This design was run with modified .lib files in place of the original ASAP7 PDK's. Gate delays, capacitances and power were changed (see the excerpt below), so these are not the results of the original ASAP7. The PDK's .lef, .gds and wire RC files are unchanged.

`src/rtl/letc_core_stage_fetch1.sv`:
```
`default_nettype none
// ============================================================================
// Module      : letc_core_stage_fetch1
// Description : Fetch stage 1. Holds the PC, issues word-aligned fetches to
//               the IMSS and fetch 2, and handles redirects and halts.
// Revision    : 1.0 - initial release
// ============================================================================
module letc_core_stage_fetch1 #(
    parameter logic [31:0] RESET_PC = 32'h0000_0000
) (
    input  logic        clk,
    input  logic        rst,
    input  logic        f2_ready,
    input  logic        f1_stall,
    input  logic        f1_flush,
    input  logic        redirect_valid,
    input  logic [31:0] redirect_pc,
    input  logic        halt_req,
    output logic        imss_req_valid,
    output logic [31:0] imss_req_addr,
    output logic        f1_to_f2_valid,
    output logic [31:0] f1_to_f2_pc,
    output logic        f1_halted
);

    localparam logic [1:0]  c_st_boot   = 2'd0;
    localparam logic [1:0]  c_st_run    = 2'd1;
    localparam logic [1:0]  c_st_halted = 2'd2;
    localparam logic [31:0] c_align     = 32'hFFFF_FFFC;
    localparam logic [31:0] c_reset_pc  = RESET_PC & c_align;

    logic [1:0]  r_state;
    logic [1:0]  w_state_next;
    logic [31:0] r_pc;
    logic [31:0] w_pc_next;
    logic        w_issue;

    // A redirect in the same cycle always suppresses the issue: it costs one bubble.
    assign w_issue = (r_state == c_st_run) & f2_ready & ~f1_stall & ~f1_flush & ~redirect_valid;

    always_comb begin
        w_state_next = r_state;
        w_pc_next    = r_pc;
        if (redirect_valid) begin
            w_pc_next    = redirect_pc & c_align;
            w_state_next = c_st_run;
        end else begin
            case (r_state)
                c_st_boot: begin
                    w_state_next = c_st_run;
                end
                c_st_run: begin
                    if (w_issue) begin
                        w_pc_next = r_pc + 32'd4;
                    end
                    if (halt_req) begin
                        w_state_next = c_st_halted;
                    end
                end
                c_st_halted: begin
                    w_state_next = c_st_halted;
                end
                default: begin
                    w_state_next = c_st_boot;
                end
            endcase
        end
    end

    always_ff @(posedge clk or posedge rst) begin
        if (rst) begin
            r_state <= c_st_boot;
            r_pc    <= c_reset_pc;
        end else begin
            r_state <= w_state_next;
            r_pc    <= w_pc_next;
        end
    end

    assign imss_req_valid = w_issue;
    assign f1_to_f2_valid = w_issue;
    assign imss_req_addr  = r_pc;
    assign f1_to_f2_pc    = r_pc;
    assign f1_halted      = (r_state == c_st_halted);

endmodule
`default_nettype wire

```
`config.mk`:
```
export PLATFORM = asap7
export DESIGN_NAME = letc_core_stage_fetch1
export DESIGN_NICKNAME = d
export VERILOG_FILES = /design/src/rtl/letc_core_stage_fetch1.sv
export SDC_FILE = /design/constraint.sdc
export NUM_CORES = 1
export LEC_CHECK = 0
export ABC_CLOCK_PERIOD_IN_PS = 370
export BUFFER_PORTS_ARGS = -buffer_cell BUFx2_ASAP7_75t_R
export CORE_MARGIN = 2.5
export CORE_UTILIZATION = 45
export CORNER = TC
export DETAILED_ROUTE_END_ITERATION = 6
export GPL_ROUTABILITY_DRIVEN = 0
export PLACE_DENSITY = 0.78
export REMOVE_ABC_BUFFERS = 1
export SLEW_MARGIN = 20
export SYNTH_ARGS = -nofsm -noshare
export SYNTH_HDL_FRONTEND = slang
export SYNTH_SLANG_ARGS = --single-unit
export TC_NLDM_LIB_FILES = /design/modified/asap7sc7p5t_AO_RVT_TT_nldm_211120.lib /design/modified/asap7sc7p5t_INVBUF_RVT_TT_nldm_220122.lib /design/modified/asap7sc7p5t_OA_RVT_TT_nldm_211120.lib /design/modified/asap7sc7p5t_SIMPLE_RVT_TT_nldm_211120.lib /design/modified/asap7sc7p5t_SEQ_RVT_TT_nldm_220123.lib
```
`constraint.sdc`:
```
# times in ps, capacitances in fF
create_clock -name clk -period 370 [get_ports clk]
set_clock_uncertainty 15 [all_clocks]
set_input_delay 37 -clock clk [delete_from_list [all_inputs] [get_ports clk]]
set_output_delay 37 -clock clk [all_outputs]
set_load 0.5 [all_outputs]
```
`asap7_excerpts/config.mk`:
```
# Excerpt of asap7/config.mk
# A value set with ?= is a default, which the design's own settings replace.
export DONT_USE_CELLS          = *x1p*_ASAP7* *xp*_ASAP7*
export DONT_USE_CELLS          += SDF* ICG*
export MIN_ROUTING_LAYER       ?= M2
export MIN_CLK_ROUTING_LAYER   ?= M4
export MAX_ROUTING_LAYER       ?= M7
```
`asap7_excerpts/tech.lef`:
```
# Excerpt of asap7/lef/asap7_tech_1x_201209.lef
LAYER M2
  TYPE ROUTING ;
  DIRECTION HORIZONTAL ;
  WIDTH 0.018 ;
  PITCH 0.045 0.036 ;
END M2
LAYER M3
  TYPE ROUTING ;
  DIRECTION VERTICAL ;
  PITCH 0.036 ;
  WIDTH 0.018 ;
END M3
LAYER M4
  TYPE ROUTING ;
  DIRECTION HORIZONTAL ;
  PITCH 0.048 ;
  WIDTH 0.024 ;
END M4
LAYER M5
  TYPE ROUTING ;
  DIRECTION VERTICAL ;
  PITCH 0.048 ;
  WIDTH 0.024 ;
END M5
LAYER M6
  TYPE ROUTING ;
  DIRECTION HORIZONTAL ;
  PITCH 0.064 ;
  WIDTH 0.032 ;
END M6
LAYER M7
  TYPE ROUTING ;
  DIRECTION VERTICAL ;
  PITCH 0.064 ;
  WIDTH 0.032 ;
  TYPE ROUTING ;
  DIRECTION VERTICAL ;
END M7
# Excerpt of asap7/lef/asap7sc7p5t_28_R_1x_220121a.lef
SITE asap7sc7p5t
  CLASS CORE ;
  SIZE 0.054 BY 0.270 ;
END asap7sc7p5t
```
`asap7_excerpts/setRC.tcl`:
```
# Excerpt of asap7/setRC.tcl
# kohm/um and fF/um, for estimates until the routed wires are extracted.
set_layer_rc -layer M2 -resistance 4.62311E-02 -capacitance 1.84542E-01
set_layer_rc -layer M3 -resistance 3.63251E-02 -capacitance 1.53955E-01
set_layer_rc -layer M4 -resistance 2.03083E-02 -capacitance 1.89434E-01
set_layer_rc -layer M5 -resistance 1.93005E-02 -capacitance 1.71593E-01
set_layer_rc -layer M6 -resistance 1.18619E-02 -capacitance 1.76146E-01
set_layer_rc -layer M7 -resistance 1.25311E-02 -capacitance 1.47030E-01
set_wire_rc -signal -resistance 3.23151E-02 -capacitance 1.73323E-01
set_wire_rc -clock -resistance 5.13971E-02 -capacitance 1.44549E-01
```
`asap7_excerpts/modified/cells.lib`:
```
/* Modified .lib (not the original ASAP7 values) */
/* An excerpt, not the whole library; the values are the modified ones that the flow read. Cells:
   for some kinds of gate, the type with the most instances after synthesis (run 1). Some cells of
   the worst setup path after synthesis (run 1) are included. Delay tables are given for some arcs
   of that path, cut to the rows and columns near its slews and loads. Where several tables fit an
   arc's edges, the slowest sets its delay; tables that set no delay on this path are left out. The
   other tables are samples, cut to their first index points. Units and nominal conditions, the same
   in each file, are given once. Other cells, attributes and tables are omitted. */
/* /design/modified/asap7sc7p5t_AO_RVT_TT_nldm_211120.lib (modified) */
library (asap7sc7p5t_AO_RVT_TT_nldm_211120) {
  delay_model : table_lookup;
  capacitive_load_unit (1,ff);
  leakage_power_unit : "1pW";
  time_unit : "1ps";
  voltage_unit : "1V";
  input_threshold_pct_fall : 50;
  input_threshold_pct_rise : 50;
  nom_voltage : 0.7;
  output_threshold_pct_fall : 50;
  output_threshold_pct_rise : 50;
  slew_lower_threshold_pct_fall : 10;
  slew_lower_threshold_pct_rise : 10;
  slew_upper_threshold_pct_fall : 90;
  slew_upper_threshold_pct_rise : 90;
  lu_table_template (delay_template_7x7_x1) {
    variable_1 : input_net_transition;
    variable_2 : total_output_net_capacitance;
  }
  cell (AO21x1_ASAP7_75t_R) {
    area : 0.08748;
    leakage_power () {
      value : 140.746;
    }
    pin (Y) {
      direction : output;
      function : "(A1 * A2) + (B)";
    }
    pin (A1) {
      direction : input;
      capacitance : 0.533784;
    }
    pin (A2) {
      direction : input;
      capacitance : 0.547219;
    }
    pin (B) {
      direction : input;
      capacitance : 0.547908;
    }
  }
  cell (AO21x2_ASAP7_75t_R) {
    area : 0.10206;
    pin (Y) {
      direction : output;
      function : "(A1 * A2) + (B)";
      timing () {
        related_pin : "A2";
        timing_sense : positive_unate;
        timing_type : combinational;
        cell_rise (delay_template_7x7_x1) {
          index_1 ("5, 10");
          index_2 ("1.44, 2.88");
          values ( \
            "34.6639, 40.9352", \
            "37.3685, 43.6264" \
          );
        }
      }
    }
    pin (A1) {
      direction : input;
      capacitance : 0.534085;
    }
    pin (A2) {
      direction : input;
      capacitance : 0.548928;
    }
    pin (B) {
      direction : input;
      capacitance : 0.549548;
    }
  }
}
/* /design/modified/asap7sc7p5t_INVBUF_RVT_TT_nldm_220122.lib (modified) */
library (asap7sc7p5t_INVBUF_RVT_TT_nldm_211120) {
  lu_table_template (delay_template_7x7_x1) {
    variable_1 : input_net_transition;
    variable_2 : total_output_net_capacitance;
  }
  power_lut_template (power_template_7x7_x1) {
    variable_1 : input_transition_time;
    variable_2 : total_output_net_capacitance;
  }
  cell (BUFx2_ASAP7_75t_R) {
    area : 0.0729;
    leakage_power () {
      value : 163.711;
    }
    pin (Y) {
      direction : output;
      function : "A";
      internal_power () {
        related_pin : "A";
        rise_power (power_template_7x7_x1) {
          index_1 ("5, 10, 20");
          index_2 ("1.44, 2.88, 5.76");
          values ( \
            "0.177269, 0.185746, 0.193401", \
            "0.173551, 0.181324, 0.189993", \
            "0.165812, 0.170775, 0.176341" \
          );
        }
      }
    }
    pin (A) {
      direction : input;
      capacitance : 0.438109;
    }
  }
  cell (BUFx6f_ASAP7_75t_R) {
    area : 0.1458;
    pin (Y) {
      direction : output;
      function : "A";
      timing () {
        related_pin : "A";
        timing_sense : positive_unate;
        timing_type : combinational;
        cell_fall (delay_template_7x7_x1) {
          index_1 ("20, 40, 80");
          index_2 ("2.88, 5.76");
          values ( \
            "25.0873, 27.7051", \
            "32.183, 34.9307", \
            "41.9826, 44.9737" \
          );
        }
      }
    }
    pin (A) {
      direction : input;
      capacitance : 0.986353;
    }
  }
  cell (INVx1_ASAP7_75t_R) {
    area : 0.04374;
    leakage_power () {
      value : 52.182;
    }
    pin (Y) {
      direction : output;
      function : "!A";
      timing () {
        related_pin : "A";
        timing_sense : negative_unate;
        timing_type : combinational;
        cell_rise (delay_template_7x7_x1) {
          index_1 ("5, 10, 20");
          index_2 ("0.72, 1.44");
          values ( \
            "11.7422, 16.7301", \
            "14.7889, 19.747", \
            "19.7084, 25.9566" \
          );
        }
      }
    }
    pin (A) {
      direction : input;
      capacitance : 0.595131;
    }
  }
}
/* /design/modified/asap7sc7p5t_OA_RVT_TT_nldm_211120.lib (modified) */
library (asap7sc7p5t_OA_RVT_TT_nldm_211120) {
  lu_table_template (delay_template_7x7_x1) {
    variable_1 : input_net_transition;
    variable_2 : total_output_net_capacitance;
  }
  cell (OA211x2_ASAP7_75t_R) {
    area : 0.11664;
    leakage_power () {
      value : 148.939;
    }
    pin (Y) {
      direction : output;
      function : "(A1 * B * C) + (A2 * B * C)";
      timing () {
        related_pin : "A1";
        timing_sense : positive_unate;
        timing_type : combinational;
        cell_rise (delay_template_7x7_x1) {
          index_1 ("5, 10");
          index_2 ("1.44, 2.88, 5.76");
          values ( \
            "29.9566, 34.724, 42.6837", \
            "31.5611, 36.3345, 44.2848" \
          );
        }
      }
    }
    pin (A1) {
      direction : input;
      capacitance : 0.444164;
    }
    pin (A2) {
      direction : input;
      capacitance : 0.470386;
    }
    pin (B) {
      direction : input;
      capacitance : 0.358369;
    }
    pin (C) {
      direction : input;
      capacitance : 0.368053;
    }
  }
}
/* /design/modified/asap7sc7p5t_SIMPLE_RVT_TT_nldm_211120.lib (modified) */
library (asap7sc7p5t_SIMPLE_RVT_TT_nldm_211120) {
  lu_table_template (delay_template_7x7_x1) {
    variable_1 : input_net_transition;
    variable_2 : total_output_net_capacitance;
  }
  power_lut_template (power_template_7x7_x1) {
    variable_1 : input_transition_time;
    variable_2 : total_output_net_capacitance;
  }
  cell (AND2x2_ASAP7_75t_R) {
    area : 0.08748;
    leakage_power () {
      value : 217.19;
    }
    pin (Y) {
      direction : output;
      function : "(A * B)";
      timing () {
        related_pin : "A";
        timing_sense : positive_unate;
        timing_type : combinational;
        cell_rise (delay_template_7x7_x1) {
          index_1 ("5, 10, 20");
          index_2 ("1.44, 2.88, 5.76");
          values ( \
            "33.3567, 39.5077, 50.1944", \
            "35.436, 41.5684, 52.2963", \
            "39.3989, 45.5207, 56.2212" \
          );
        }
      }
    }
    pin (A) {
      direction : input;
      capacitance : 0.497826;
    }
    pin (B) {
      direction : input;
      capacitance : 0.542112;
    }
  }
  cell (NAND2x1_ASAP7_75t_R) {
    area : 0.08748;
    leakage_power () {
      value : 85.7614;
    }
    pin (Y) {
      direction : output;
      function : "(!A) + (!B)";
      timing () {
        related_pin : "A";
        timing_sense : negative_unate;
        timing_type : combinational;
        cell_rise (delay_template_7x7_x1) {
          index_1 ("5, 10, 20");
          index_2 ("0.72, 1.44");
          values ( \
            "16.8109, 21.6129", \
            "19.5899, 24.5495", \
            "25.5161, 30.3823" \
          );
        }
      }
    }
    pin (A) {
      direction : input;
      capacitance : 0.881263;
    }
    pin (B) {
      direction : input;
      capacitance : 0.881395;
    }
  }
  cell (NOR2x1_ASAP7_75t_R) {
    area : 0.08748;
    leakage_power () {
      value : 101.758;
    }
    pin (Y) {
      direction : output;
      function : "(!A * !B)";
      timing () {
        related_pin : "A";
        timing_sense : negative_unate;
        timing_type : combinational;
        cell_rise (delay_template_7x7_x1) {
          index_1 ("5, 10, 20");
          index_2 ("0.72, 1.44, 2.88");
          values ( \
            "10.8255, 14.098, 20.545", \
            "12.5793, 15.8777, 22.3581", \
            "15.3639, 19.0341, 25.5493" \
          );
        }
      }
    }
    pin (A) {
      direction : input;
      capacitance : 0.941278;
    }
    pin (B) {
      direction : input;
      capacitance : 0.956149;
    }
  }
  cell (OR3x1_ASAP7_75t_R) {
    area : 0.08748;
    pin (Y) {
      direction : output;
      function : "(A) + (B) + (C)";
      timing () {
        related_pin : "C";
        timing_sense : positive_unate;
        timing_type : combinational;
        cell_fall (delay_template_7x7_x1) {
          index_1 ("5, 10, 20");
          index_2 ("0.72, 1.44, 2.88");
          values ( \
            "31.3159, 35.32, 41.9746", \
            "32.5629, 36.5913, 43.2555", \
            "34.902, 38.9248, 45.5615" \
          );
        }
      }
    }
    pin (A) {
      direction : input;
      capacitance : 0.490952;
    }
    pin (B) {
      direction : input;
      capacitance : 0.459041;
    }
    pin (C) {
      direction : input;
      capacitance : 0.459279;
    }
  }
  cell (OR4x1_ASAP7_75t_R) {
    area : 0.10206;
    leakage_power () {
      value : 152.782;
    }
    pin (Y) {
      direction : output;
      function : "(A) + (B) + (C) + (D)";
    }
    pin (A) {
      direction : input;
      capacitance : 0.494825;
    }
    pin (B) {
      direction : input;
      capacitance : 0.45804;
    }
    pin (C) {
      direction : input;
      capacitance : 0.454655;
    }
    pin (D) {
      direction : input;
      capacitance : 0.470803;
    }
  }
  cell (OR5x1_ASAP7_75t_R) {
    area : 0.11664;
    pin (Y) {
      direction : output;
      function : "(A) + (B) + (C) + (D) + (E)";
      timing () {
        related_pin : "C";
        timing_sense : positive_unate;
        timing_type : combinational;
        cell_fall (delay_template_7x7_x1) {
          index_1 ("5, 10, 20, 40");
          index_2 ("0.72, 1.44, 2.88");
          values ( \
            "48.199, 53.2841, 61.4031", \
            "49.4275, 54.4929, 62.6356", \
            "51.7012, 56.7827, 64.9339", \
            "56.0251, 61.1335, 69.2592" \
          );
        }
      }
    }
    pin (A) {
      direction : input;
      capacitance : 0.428829;
    }
    pin (B) {
      direction : input;
      capacitance : 0.389824;
    }
    pin (C) {
      direction : input;
      capacitance : 0.388445;
    }
    pin (D) {
      direction : input;
      capacitance : 0.388968;
    }
    pin (E) {
      direction : input;
      capacitance : 0.419934;
    }
  }
  cell (TIEHIx1_ASAP7_75t_R) {
    area : 0.04374;
    leakage_power () {
      value : 1.32402;
    }
    pin (H) {
      direction : output;
      function : "1";
    }
  }
  cell (XNOR2x2_ASAP7_75t_R) {
    area : 0.16038;
    leakage_power () {
      value : 283.844;
    }
    pin (Y) {
      direction : output;
      function : "(A * B) + (!A * !B)";
      timing () {
        related_pin : "B";
        timing_sense : negative_unate;
        timing_type : combinational;
        when : "!A";
        cell_rise (delay_template_7x7_x1) {
          index_1 ("10, 20");
          index_2 ("1.44, 2.88, 5.76");
          values ( \
            "31.2243, 34.6687, 40.977", \
            "34.3583, 37.8288, 44.1385" \
          );
        }
      }
      internal_power () {
        related_pin : "B";
        when : "!A";
        rise_power (power_template_7x7_x1) {
          index_1 ("5, 10, 20");
          index_2 ("1.44, 2.88");
          values ( \
            "0.861856, 0.875651", \
            "0.854888, 0.868111", \
            "0.844628, 0.85785" \
          );
        }
      }
    }
    pin (A) {
      direction : input;
      capacitance : 0.943475;
    }
    pin (B) {
      direction : input;
      capacitance : 0.912138;
    }
  }
}
/* /design/modified/asap7sc7p5t_SEQ_RVT_TT_nldm_220123.lib (modified) */
library (asap7sc7p5t_SEQ_RVT_TT_nldm_220123) {
  lu_table_template (delay_template_7x7) {
    variable_1 : input_net_transition;
    variable_2 : total_output_net_capacitance;
  }
  power_lut_template (passive_power_template_7x1) {
    variable_1 : input_transition_time;
  }
  cell (DFFASRHQNx1_ASAP7_75t_R) {
    area : 0.37908;
    leakage_power () {
      value : 233.73;
    }
    pin (QN) {
      direction : output;
      function : "IQN";
      timing () {
        related_pin : "CLK";
        timing_sense : non_unate;
        timing_type : rising_edge;
        cell_fall (delay_template_7x7) {
          index_1 ("5, 10");
          index_2 ("2.88, 5.76");
          values ( \
            "63.8553, 76.613", \
            "65.4981, 78.2558" \
          );
        }
      }
    }
    pin (CLK) {
      direction : input;
      capacitance : 0.495302;
      internal_power () {
        when : "(!D * !RESETN * !SETN * !QN)";
        rise_power (passive_power_template_7x1) {
          index_1 ("5, 10, 20");
          values ( \
            "0.304396, 0.301083, 0.29552" \
          );
        }
      }
    }
    pin (D) {
      direction : input;
      capacitance : 0.600997;
    }
    pin (RESETN) {
      direction : input;
      capacitance : 0.791575;
    }
    pin (SETN) {
      direction : input;
      capacitance : 1.15501;
    }
    ff (IQN,IQNN) {
      clear : "!SETN";
      clocked_on : "CLK";
      next_state : "!D";
      preset : "!RESETN";
    }
  }
}
```
Results with the modified .lib:
[Cells and area after synthesis (run 1), for the excerpt's cell types]
Cells by type
  BUFx2: number 46, area of all instances 3.353 um2
  INVx1: number 36, area of all instances 1.575 um2
  DFFASRHQNx1: number 32, area of all instances 12.131 um2
  AND2x2: number 25, area of all instances 2.187 um2
  AO21x1: number 19, area of all instances 1.662 um2
  XNOR2x2: number 15, area of all instances 2.406 um2
  OR4x1: number 14, area of all instances 1.429 um2
  OR5x1: number 12, area of all instances 1.400 um2
  OR3x1: number 9, area of all instances 0.787 um2
  AO21x2: number 8, area of all instances 0.816 um2
  OA211x2: number 4, area of all instances 0.467 um2
  BUFx6f: number 2, area of all instances 0.292 um2
  NOR2x1: number 2, area of all instances 0.175 um2
  NAND2x1: number 1, area of all instances 0.087 um2
  TIEHIx1: number 1, area of all instances 0.044 um2
  other types (9): number 26, area of all instances 3.470 um2
  all cells: number 252, area of all instances 32.280 um2

[Worst setup path after synthesis (run 1), arc by arc]
OpenSTA, ideal clock, no wires.
Launch
  kind: reg2reg
  clock arrival at the launching flip-flop: 0.0 ps
Arc by arc
  DFFASRHQNx1: arc CLK to QN, edge in and out rise to fall, slew at the input 0.0 ps, fanout 5, output load 3.10 fF, arc delay 63.2 ps
  OR5x1: arc C to Y, edge in and out fall to fall, slew at the input 37.6 ps, fanout 1, output load 0.99 fF, arc delay 57.4 ps
  BUFx6f: arc A to Y, edge in and out fall to fall, slew at the input 20.5 ps, fanout 8, output load 4.04 fF, arc delay 26.3 ps
  OR5x1: arc C to Y, edge in and out fall to fall, slew at the input 11.2 ps, fanout 5, output load 2.57 fF, arc delay 61.2 ps
  BUFx6f: arc A to Y, edge in and out fall to fall, slew at the input 33.1 ps, fanout 10, output load 5.00 fF, arc delay 31.7 ps
  OR3x1: arc C to Y, edge in and out fall to fall, slew at the input 13.2 ps, fanout 2, output load 1.37 fF, arc delay 36.9 ps
  XNOR2x2: arc B to Y, edge in and out fall to rise, slew at the input 19.0 ps, fanout 1, output load 0.55 fF, arc delay 31.9 ps
  AO21x2: arc A2 to Y, edge in and out rise to rise, slew at the input 9.8 ps, fanout 1, output load 0.60 fF, arc delay 33.6 ps
At the end point
  arrival: 342.2 ps
  required time: 332.1 ps
  path slack: -10.2 ps

Results with the modified .lib:
==> flow_summary_export.csv, run 1 <==
group,metric,value,unit
status,status,"finished clean",
routing,routedWlPerCell,1.99,µm
yosys,syn_inst,252,
routing,drcViolationCount,0,
global_route,overflow,0,
layout,final_cell_mix,"110 x BUFx2, 33 x INVx1, 32 x DFFASRHQNx1, 32 x TIEHIx1",
power_and_ir_drop,p_leak,36.5,nW
timing,post-route-min-period,365,ps
floorplan,dieHeight,13.5,µm
routing,drt-m2-wl,276,µm
power_and_ir_drop,power.density,6460,nW/µm²
routing,via_per_inst,6.00,
worst_setup_path,arrival,404,ps
yosys,syn_area,32.3,µm²
global_route,grt_usage,0.0577,
timing,holdWs,7.19,ps
clock_tree,clock_sinks,32,
power_and_ir_drop,p_total,0.000278,W
floorplan,core_region_area,68.2,µm²
timing,rsz0062_at_grt,"true",
floorplan,ios,106,
clock_tree,clkTransAtPathRegs,35,ps
timing,clock.fmax,2.74,GHz
layout,diodes,0,
layout,post-route-cell-area,43.0,µm²
floorplan,die_area,181,µm²
power_and_ir_drop,ir_drop,0.00188,V
job,drv_cap,0,
global_route,grt_pass1_vias,2490,
worst_setup_path,crit_type,"reg -> reg",
routing,drtIter0Drc,51,
clock_tree,cts_tree,"done",
worst_setup_path,cp_max_fo,5,
yosys,ys_seq_area_frac,0.376,
yosys,ys_ff_latch,32,
layout,layout.nets,416,
global_route,grt_max_degree,33,
placement,placed_area,40.8,µm²
hold_path,hp-class,"in -> reg",
clock_tree,cts_buffers,5,
clock_tree,root_buffer,"BUFx2",
clock_tree,clockBufferDepth,2,
placement,dp_hpwl,695,µm
timing,slew_headroom,0.516,
timing,maxSlewViolCount,0,
clock_tree,clk_latency,59,ps
timing,finalCritPeriodShare,0.986,
floorplan,fp.dieW,13.5,µm
routing,route.vias.total,2630,
yosys,ys_types,24,
yosys,syn_avg_cell_area,0.128,µm²
worst_setup_path,endpoint_kind,"flip-flop",
timing,hold_viol_final,0,
timing,setup_viol,0,
worst_setup_path,cp.required,409,ps
global_route,grt_pass1_wl,1340,µm
layout,area_growth,33.2,%
yosys,yosysWarnings,1,
worst_setup_path,critPathLaunchType,"flip-flop",
routing,drt_pass1_iterations,4,
routing,wirelength,872,µm
timing,worstMarginPinSlew,155,ps
routing,ant_nets,0,
placement,port_buffers,99,
layout,final_common_cell,"BUFx2",
routing,wl_m3,363,µm
routing,wl_m4,167,µm
layout,drive_above_1_share,0.534,
floorplan,initial_utilization,0.473,
layout,fin_util,0.630,
floorplan,rows,30,
clock_tree,htree_levels,2,
-- report_power, final --
group | internal, W | switching [W] | leakage, nW
registers | 0.000103 | 0.00000610 | 4.51
clock network | 0.0000333 | 0.0000335 | 1.02
logic | 0.0000647 | 0.0000374 | 30.9
total | 0.000201 | 0.0000770 | 36.5
-- Yosys cell counts, drive strengths merged --
library cell	number	area share
AND2	25	0.068
AND3	3	0.0081
AO21	27	0.077
AO221	2	0.0090
AO31	1	0.0072
AOI21	1	0.0036
BUF	48	0.11
DFFASRHQN	32	0.38
INV	36	0.049
NAND2	1	0.0027
NOR2	2	0.0054
OA211	4	0.014
OAI21	4	0.014
OR2	4	0.011
OR3	9	0.024
OR4	14	0.044
OR5	13	0.047
TIEHI	1	0.0014
TIELO	1	0.0014
XNOR2	24	0.12
-- stage by stage --
step                      TNS (ps)  worst slack [ps]  std cells
after floorplan               -144             -27.5        238
after global placement       -6.46             -2.62        416
after detailed placement     -27.3             -5.97        416
after CTS                        0             0.537        430
after global routing         -4.84             -2.09        438
final                            0              5.24        438
-- area by class of cell --
type                    instances  area, µm²
repair buffers                131       10.2
clock buffers                   8      0.744
flip-flops and latches         32       12.1
fillers                       419       25.2
tie cells                      36       1.57
well taps                      60       1.75
multi-input cells             135       15.0
inverters                      36       1.62
-- worst max-delay path, stage by stage, from the launching register on --
cell	delay [ps]
DFFASRHQNx1	64
OR4x1	53
OR5x2	76
BUFx3	32
OR3x1	38
AND3x1	35
AO21x2	46
-- registers in the layout (all words and copies together), names as in the netlist --
register     count
f1_to_f2_pc     30
r_state          2
-- layer usage --
metal,global-route usage,share of wire,vias to the layer above
M5,0.0243,0.075,0
M1,-,-,1001
M3,0.101,0.42,220
M4,0.0494,0.19,46
M6,0,0,0
M7,0,0,-
M2,0.112,0.32,1363
-- final timing paths --
path                                 start  cells past startpoint  slack [ps]              end
max                        f1_to_f2_pc[12]                      6           5  f1_to_f2_pc[17]
min                        redirect_pc[12]                      2           7  f1_to_f2_pc[12]
max reg2reg                f1_to_f2_pc[12]                      6           5  f1_to_f2_pc[17]
min reg2reg                     r_state[1]                      2          75       r_state[1]
max in group asynchronous              rst                      5         236  f1_to_f2_pc[30]
min in group asynchronous              rst                      4          22   f1_to_f2_pc[4]
-- repair_timing --
| action | CTS | global route |
|---|---|---|
| hold buffers | 4 | 2 |
| endpoints found under the hold margin | 4 | 8 |
| pin swaps | 1 | 4 |
| setup buffers | 1 | 4 |
| cloned | 1 | 0 |
| resized for setup | 1 | 2 |
| endpoints found under the setup margin | 8 | 12 |
-- cell families after synthesis --
| group | Yosys count | share of synthesized area |
|---|---|---|
| DFF | 32 | 0.376 |
| and+or+nand+nor | 71 | 0.211 |
| other | 2 | 0.00271 |
| xor gates and xnor gates | 24 | 0.123 |
| AOI/OAI and AO/OA | 39 | 0.126 |
| buffers and inverters | 84 | 0.162 |
(Power assumes the default switching activity.)
==> inputs of run 2 (changes only) <==
- CELL_PAD_IN_SITES_DETAIL_PLACEMENT: default -> 0
- CELL_PAD_IN_SITES_GLOBAL_PLACEMENT: default -> 1
- CORE_UTILIZATION: 45 -> 34
- PLACE_DENSITY: 0.78 -> default
- PLACE_DENSITY_LB_ADDON: default -> 0.1
Results with the modified .lib:
==> run 2 against run 1 <==
Against the previous run:
- combinational power hardly changed
- wire length is 2.2% higher
- register-to-register slack better by 5 ps
- sequential cell count stayed put
- count of clock-buffer cells in the layout is 1 lower
- die area is 20% higher
- cell area is 0.44% lower
- worst hold slack worse by 4.5 ps
- global-route usage is 0.89 points lower
- fmax is 1.3% higher
- critical path depth stayed put
- critical endpoint is now f1_to_f2_pc[31]
- highest routed layer unchanged
==> flow_summary_export.csv, run 2 (synthesis results as in run 1) <==
group,metric,value,unit
worst_setup_path,cp.required,399,ps
clock_tree,cts_buffers,5,
layout,final_cell_mix,"110 x BUFx2, 34 x INVx1, 32 x DFFASRHQNx1, 32 x TIEHIx1, 25 x AND2x2",
timing,slew_headroom,0.702,
timing,maxSlewViolCount,0,
routing,wirelength,891,µm
worst_setup_path,endpoint_kind,"flip-flop",
floorplan,ios,106,
worst_setup_path,crit_type,"reg -> reg",
power_and_ir_drop,power.density,6860,nW/µm²
worst_setup_path,critical_path.startpoint,"f1_to_f2_pc[6]",
floorplan,core_region_area,91.3,µm²
global_route,grt_max_degree,32,
global_route,grt_usage,0.0488,
layout,final_cells,440,
worst_setup_path,reg2regPathDepth,6,
clock_tree,htree_levels,2,
routing,via_per_inst,5.58,
routing,drt_pass1_iterations,2,
placement,dp_hpwl,737,µm
worst_setup_path,reg2reg_slack,10,ps
timing,clock.fmax,2.78,GHz
power_and_ir_drop,p_leak,35.6,nW
floorplan,rows,35,
hold_path,hp-class,"in -> async",
timing,rsz0062_at_grt,"true",
routing,ant_nets,0,
global_route,grt_pass1_wl,1310,µm
timing,post-route-min-period,360,ps
timing,setup_tns,0,ps
worst_setup_path,reg2reg_from,"f1_to_f2_pc[6]",
placement,port_buffers,99,
worst_setup_path,r2r-end,"f1_to_f2_pc[31]",
layout,fin_util,0.469,
floorplan,dieHeight,14.7,µm
global_route,grt_pass1_vias,2463,
routing,route.vias.total,2455,
timing,setup_viol,0,
floorplan,initial_utilization,0.353,
layout,largest_reg_flops,30,
clock_tree,clock_sinks,32,
routing,wl_m3,361,µm
worst_setup_path,critPathLaunchType,"flip-flop",
power_and_ir_drop,p_total,0.000294,W
placement,placed_area,41.3,µm²
clock_tree,clockBufferDepth,2,
routing,drt-m2-wl,313,µm
routing,drtIter0Drc,33,
floorplan,die_area,217,µm²
worst_setup_path,cp_max_fo,14,
layout,layout.nets,408,
clock_tree,clkTransAtPathRegs,40,ps
worst_setup_path,arrival,389,ps
layout,drive_above_1_share,0.522,
power_and_ir_drop,ir_drop,0.00224,V
layout,post-route-cell-area,42.8,µm²
layout,area_growth,32.6,%
routing,wl_m4,149,µm
layout,diodes,0,
routing,routedWlPerCell,2.03,µm
timing,hold_viol_final,0,
timing,finalCritPeriodShare,0.973,
layout,final_common_cell,"BUFx2",
routing,drcViolationCount,0,
clock_tree,cts_tree,"done",
status,status,"finished clean",
placement,post-place-cells,425,
timing,worstMarginPinSlew,95.3,ps
job,drv_cap,0,
floorplan,fp.dieW,14.7,µm
clock_tree,root_buffer,"BUFx2",
global_route,overflow,0,
clock_tree,clk_latency,61,ps
## run 2: cell type report
cell class | instances | area [µm²]
well taps | 70 | 2.04
flip-flops and latches | 32 | 12.1
tie cells | 36 | 1.57
fillers | 544 | 48.5
clock buffers | 7 | 0.889
inverters | 36 | 1.60
multi-input cells | 134 | 14.9
clock inverters | 1 | 0.0729
repair buffers | 124 | 9.64
## run 2: timing repair
action	CTS	global route
setup endpoints to repair	0	4
setup buffers	0	1
hold buffers	5	1
gates resized for setup	0	1
hold endpoints to repair	14	1
## run 2: per-stage QoR
step / worst slack [ps] / hold WS, ps
2_1_floorplan: -27.5 / 42.3
3_3_place_gp: 8.51 / 64.0
3_5_place_dp: 4.18 / 56.3
4_1_cts: 1.12 / 1.80
5_1_grt: -2.90 / 0.243
6_report: 9.92 / 2.73
## run 2: per-layer routing
| layer | vias to the layer above | GRT usage | part of all wire |
|---|---|---|---|
| M2 | 1270 | 0.0897 | 0.35 |
| M4 | 47 | 0.0452 | 0.17 |
| M6 | 0 | 0 | 0 |
| M5 | 0 | 0.0206 | 0.073 |
| M3 | 158 | 0.0868 | 0.41 |
| M7 | - | 0 | 0 |
| M1 | 980 | - | - |
## run 2: worst max-delay path by stage
stage | to | cells after the start
after floorplan | f1_to_f2_pc[31] | 5
after global placement | f1_to_f2_pc[31] | 6
after detailed placement | f1_to_f2_pc[31] | 6
after CTS | f1_to_f2_pc[31] | 6
after global routing | f1_to_f2_pc[15] | 6
final | f1_to_f2_pc[31] | 6
## run 2: power breakdown
group | internal [W] | leakage, nW | switching (W) | total, W
registers | 0.000103 | 4.51 | 0.00000623 | 0.000109
clock network | 0.0000469 | 1.47 | 0.0000383 | 0.0000852
logic | 0.0000632 | 29.6 | 0.0000363 | 0.0000995
## run 2: worst max-delay path, cell delays in order, from the launching register on
cell and delay (ps):
DFFASRHQNx1 62, OR5x1 60, OR5x1 55, BUFx6f 30, OR5x1 58, OAI21x1 22, AO31x2 39
==> inputs of run 3 (changes only) <==
- ABC_CLOCK_PERIOD_IN_PS: 370 -> 380
- CORE_UTILIZATION: 34 -> 37
- GPL_TIMING_DRIVEN: default -> 1
- clock period: 370 -> 380 ps (I/O delays scaled with it)
Results with the modified .lib:
==> run 3 against run 2 <==
Against the previous run:
- fmax decreased by 1.9%
- count of clock-buffer cells in the layout is 1 higher
- non-clock buffer count is 6 lower
- die area shrank 5.4%
- global-route usage increased by 0.18 points
- critical path type unchanged
- critical endpoint unchanged
- largest power group unchanged
==> flow_summary_export.csv, run 3 (synthesis results as in run 1) <==
group,metric,value,unit
timing,maxSlewViolCount,0,
layout,post-route-cell-area,42.0,µm²
worst_setup_path,crit_slowest_cell,"DFFASRHQNx1",
power_and_ir_drop,ir_drop,0.00152,V
clock_tree,cts_setup_buffers,0,
timing,setup_viol,0,
routing,drt_pass1_iterations,3,
worst_setup_path,cp_max_fo,14,
status,status,"finished clean",
floorplan,fp.dieW,14.3,µm
worst_setup_path,reg2reg_slack,13,ps
worst_setup_path,reg2regPathDepth,6,
clock_tree,cts_resized,0,
global_route,grt_usage,0.0506,
global_route,grt_pass1_wl,1320,µm
floorplan,dieHeight,14.3,µm
floorplan,core_region_area,82.8,µm²
clock_tree,clkTransAtPathRegs,38,ps
layout,diodes,0,
worst_setup_path,reg2reg_from,"f1_to_f2_pc[9]",
routing,route.vias.total,2488,
timing,hold_viol_final,0,
routing,ant_nets,0,
routing,routedWlPerCell,2.00,µm
timing,holdWs,7.34,ps
worst_setup_path,cpMostUsedCell,"OR5x1",
layout,fillerInstances,520,
worst_setup_path,arrival,408,ps
layout,area_growth,30.1,%
worst_setup_path,endpoint_kind,"flip-flop",
hold_path,hp-class,"in -> reg",
layout,multi_input_area,14.8,µm²
layout,seq_area,12.1,µm²
clock_tree,htree_levels,2,
clock_tree,clk_latency,60,ps
placement,port_buffers,99,
floorplan,die_area,206,µm²
power_and_ir_drop,power.share.clock,0.248,
routing,drtIter0Drc,53,
routing,wirelength,860,µm
timing,finalCritPeriodShare,0.966,
hold_path,hold_path.startpoint,"redirect_pc[12]",
routing,drcViolationCount,0,
power_and_ir_drop,sw_frac_of_total,0.279,
timing,post-route-min-period,367,ps
global_route,grt_max_degree,32,
placement,dp_hpwl,698,µm
global_route,grt_pass1_vias,2372,
clock_tree,root_buffer,"BUFx2",
worst_setup_path,critical_path.startpoint,"f1_to_f2_pc[9]",
worst_setup_path,crit_type,"reg -> reg",
floorplan,ios,106,
timing,rsz0062_at_grt,"false",
clock_tree,clockBufferDepth,2,
timing,slew_headroom,0.561,
power_and_ir_drop,p_int,0.000192,W
job,drv_cap,0,
layout,final_common_cell,"BUFx2",
timing,clock.fmax,2.72,GHz
power_and_ir_drop,power_frac_comb,0.353,
clock_tree,hold_buffers,5,
worst_setup_path,cp.required,421,ps
floorplan,initial_utilization,0.390,
power_and_ir_drop,pwr-share-seq,0.399,
layout,largest_reg_flops,30,
power_and_ir_drop,power.density,6350,nW/µm²
worst_setup_path,critPathCapture,"f1_to_f2_pc[31]",
layout,drive_above_1_share,0.511,
placement,placed_area,40.9,µm²
global_route,overflow,0,
power_and_ir_drop,p_leak,34.4,nW
layout,final_cell_mix,"109 x BUFx2, 34 x INVx1, 32 x DFFASRHQNx1, 32 x TIEHIx1, 25 x AND2x2",
worst_setup_path,crit_chain,"OR4x1 > OR5x1 > BUFx6f > OR5x1 > OR3x1 > AO31x2",
worst_setup_path,critPathLaunchType,"flip-flop",
power_and_ir_drop,netSwitchingPower,0.0000745,W
worst_setup_path,r2r-end,"f1_to_f2_pc[31]",
clock_tree,cts_tree,"done",
clock_tree,cts_buffers,5,
worst_setup_path,slowest_delay,70,ps
routing,via_per_inst,5.79,
clock_tree,clock_sinks,32,
floorplan,rows,33,
layout,layout.nets,402,
timing,worstMarginPinSlew,140,ps
## run 3: layout make-up
type	count	area share
clock buffers	8	0.0177
inverters	36	0.0382
multi-input cells	134	0.353
flip-flops and latches	32	0.289
well taps	66	0.0458
tie cells	36	0.0375
repair buffers	118	0.219
## run 3: per-layer routing
layer,GRT usage,routed length (µm),vias up
M4,0.0436,134,54
M6,0,0,0
M2,0.0971,304,1298
M5,0.0240,65,0
M3,0.0870,355,166
M7,0,0,-
M1,-,-,970
## run 3: worst max-delay path: cells and delay by family, from the launching register on
kind,cells,cell delay (ps)
flip-flops,1,70
AND/OR/NAND/NOR,4,208
buffers and inverters,1,30
AO/OA/AOI/OAI,1,38
## run 3: worst min-delay path by stage
| stage | endpoint | cells after the start |
|---|---|---|
| after detailed placement | f1_to_f2_pc[2] | 3 |
| after global routing | f1_to_f2_pc[12] | 2 |
| final | f1_to_f2_pc[12] | 2 |
| after floorplan | f1_to_f2_pc[4] | 1 |
| after global placement | f1_to_f2_pc[4] | 2 |
| after CTS | f1_to_f2_pc[7] | 2 |
## run 3: power by group through the flow
| stage | Combinational, W | Clock (W) | Sequential (W) |
|---|---|---|---|
| 2_1_floorplan | 0.0000563 | 0 | 0.000110 |
| 3_3_place_gp | 0.0000929 | 0 | 0.000110 |
| 3_5_place_dp | 0.0000948 | 0 | 0.000110 |
| 4_1_cts | 0.0000960 | 0.0000679 | 0.000107 |
| 5_1_grt | 0.000100 | 0.0000712 | 0.000107 |
| 6_report | 0.0000942 | 0.0000661 | 0.000107 |
## run 3: through the flow
step	power [W]	setup slack, ps	util	setup TNS, ps	std cells
floorplan	0.000166	-17.5	-	-47.3	238
CTS	0.000271	14.2	0.508	0	430
global route	0.000279	5.16	0.508	0	430
detailed placement	0.000204	17.1	0.494	0	417
finish	0.000267	13.0	0.508	0	430
global placement	0.000203	17.4	0.488	0	414
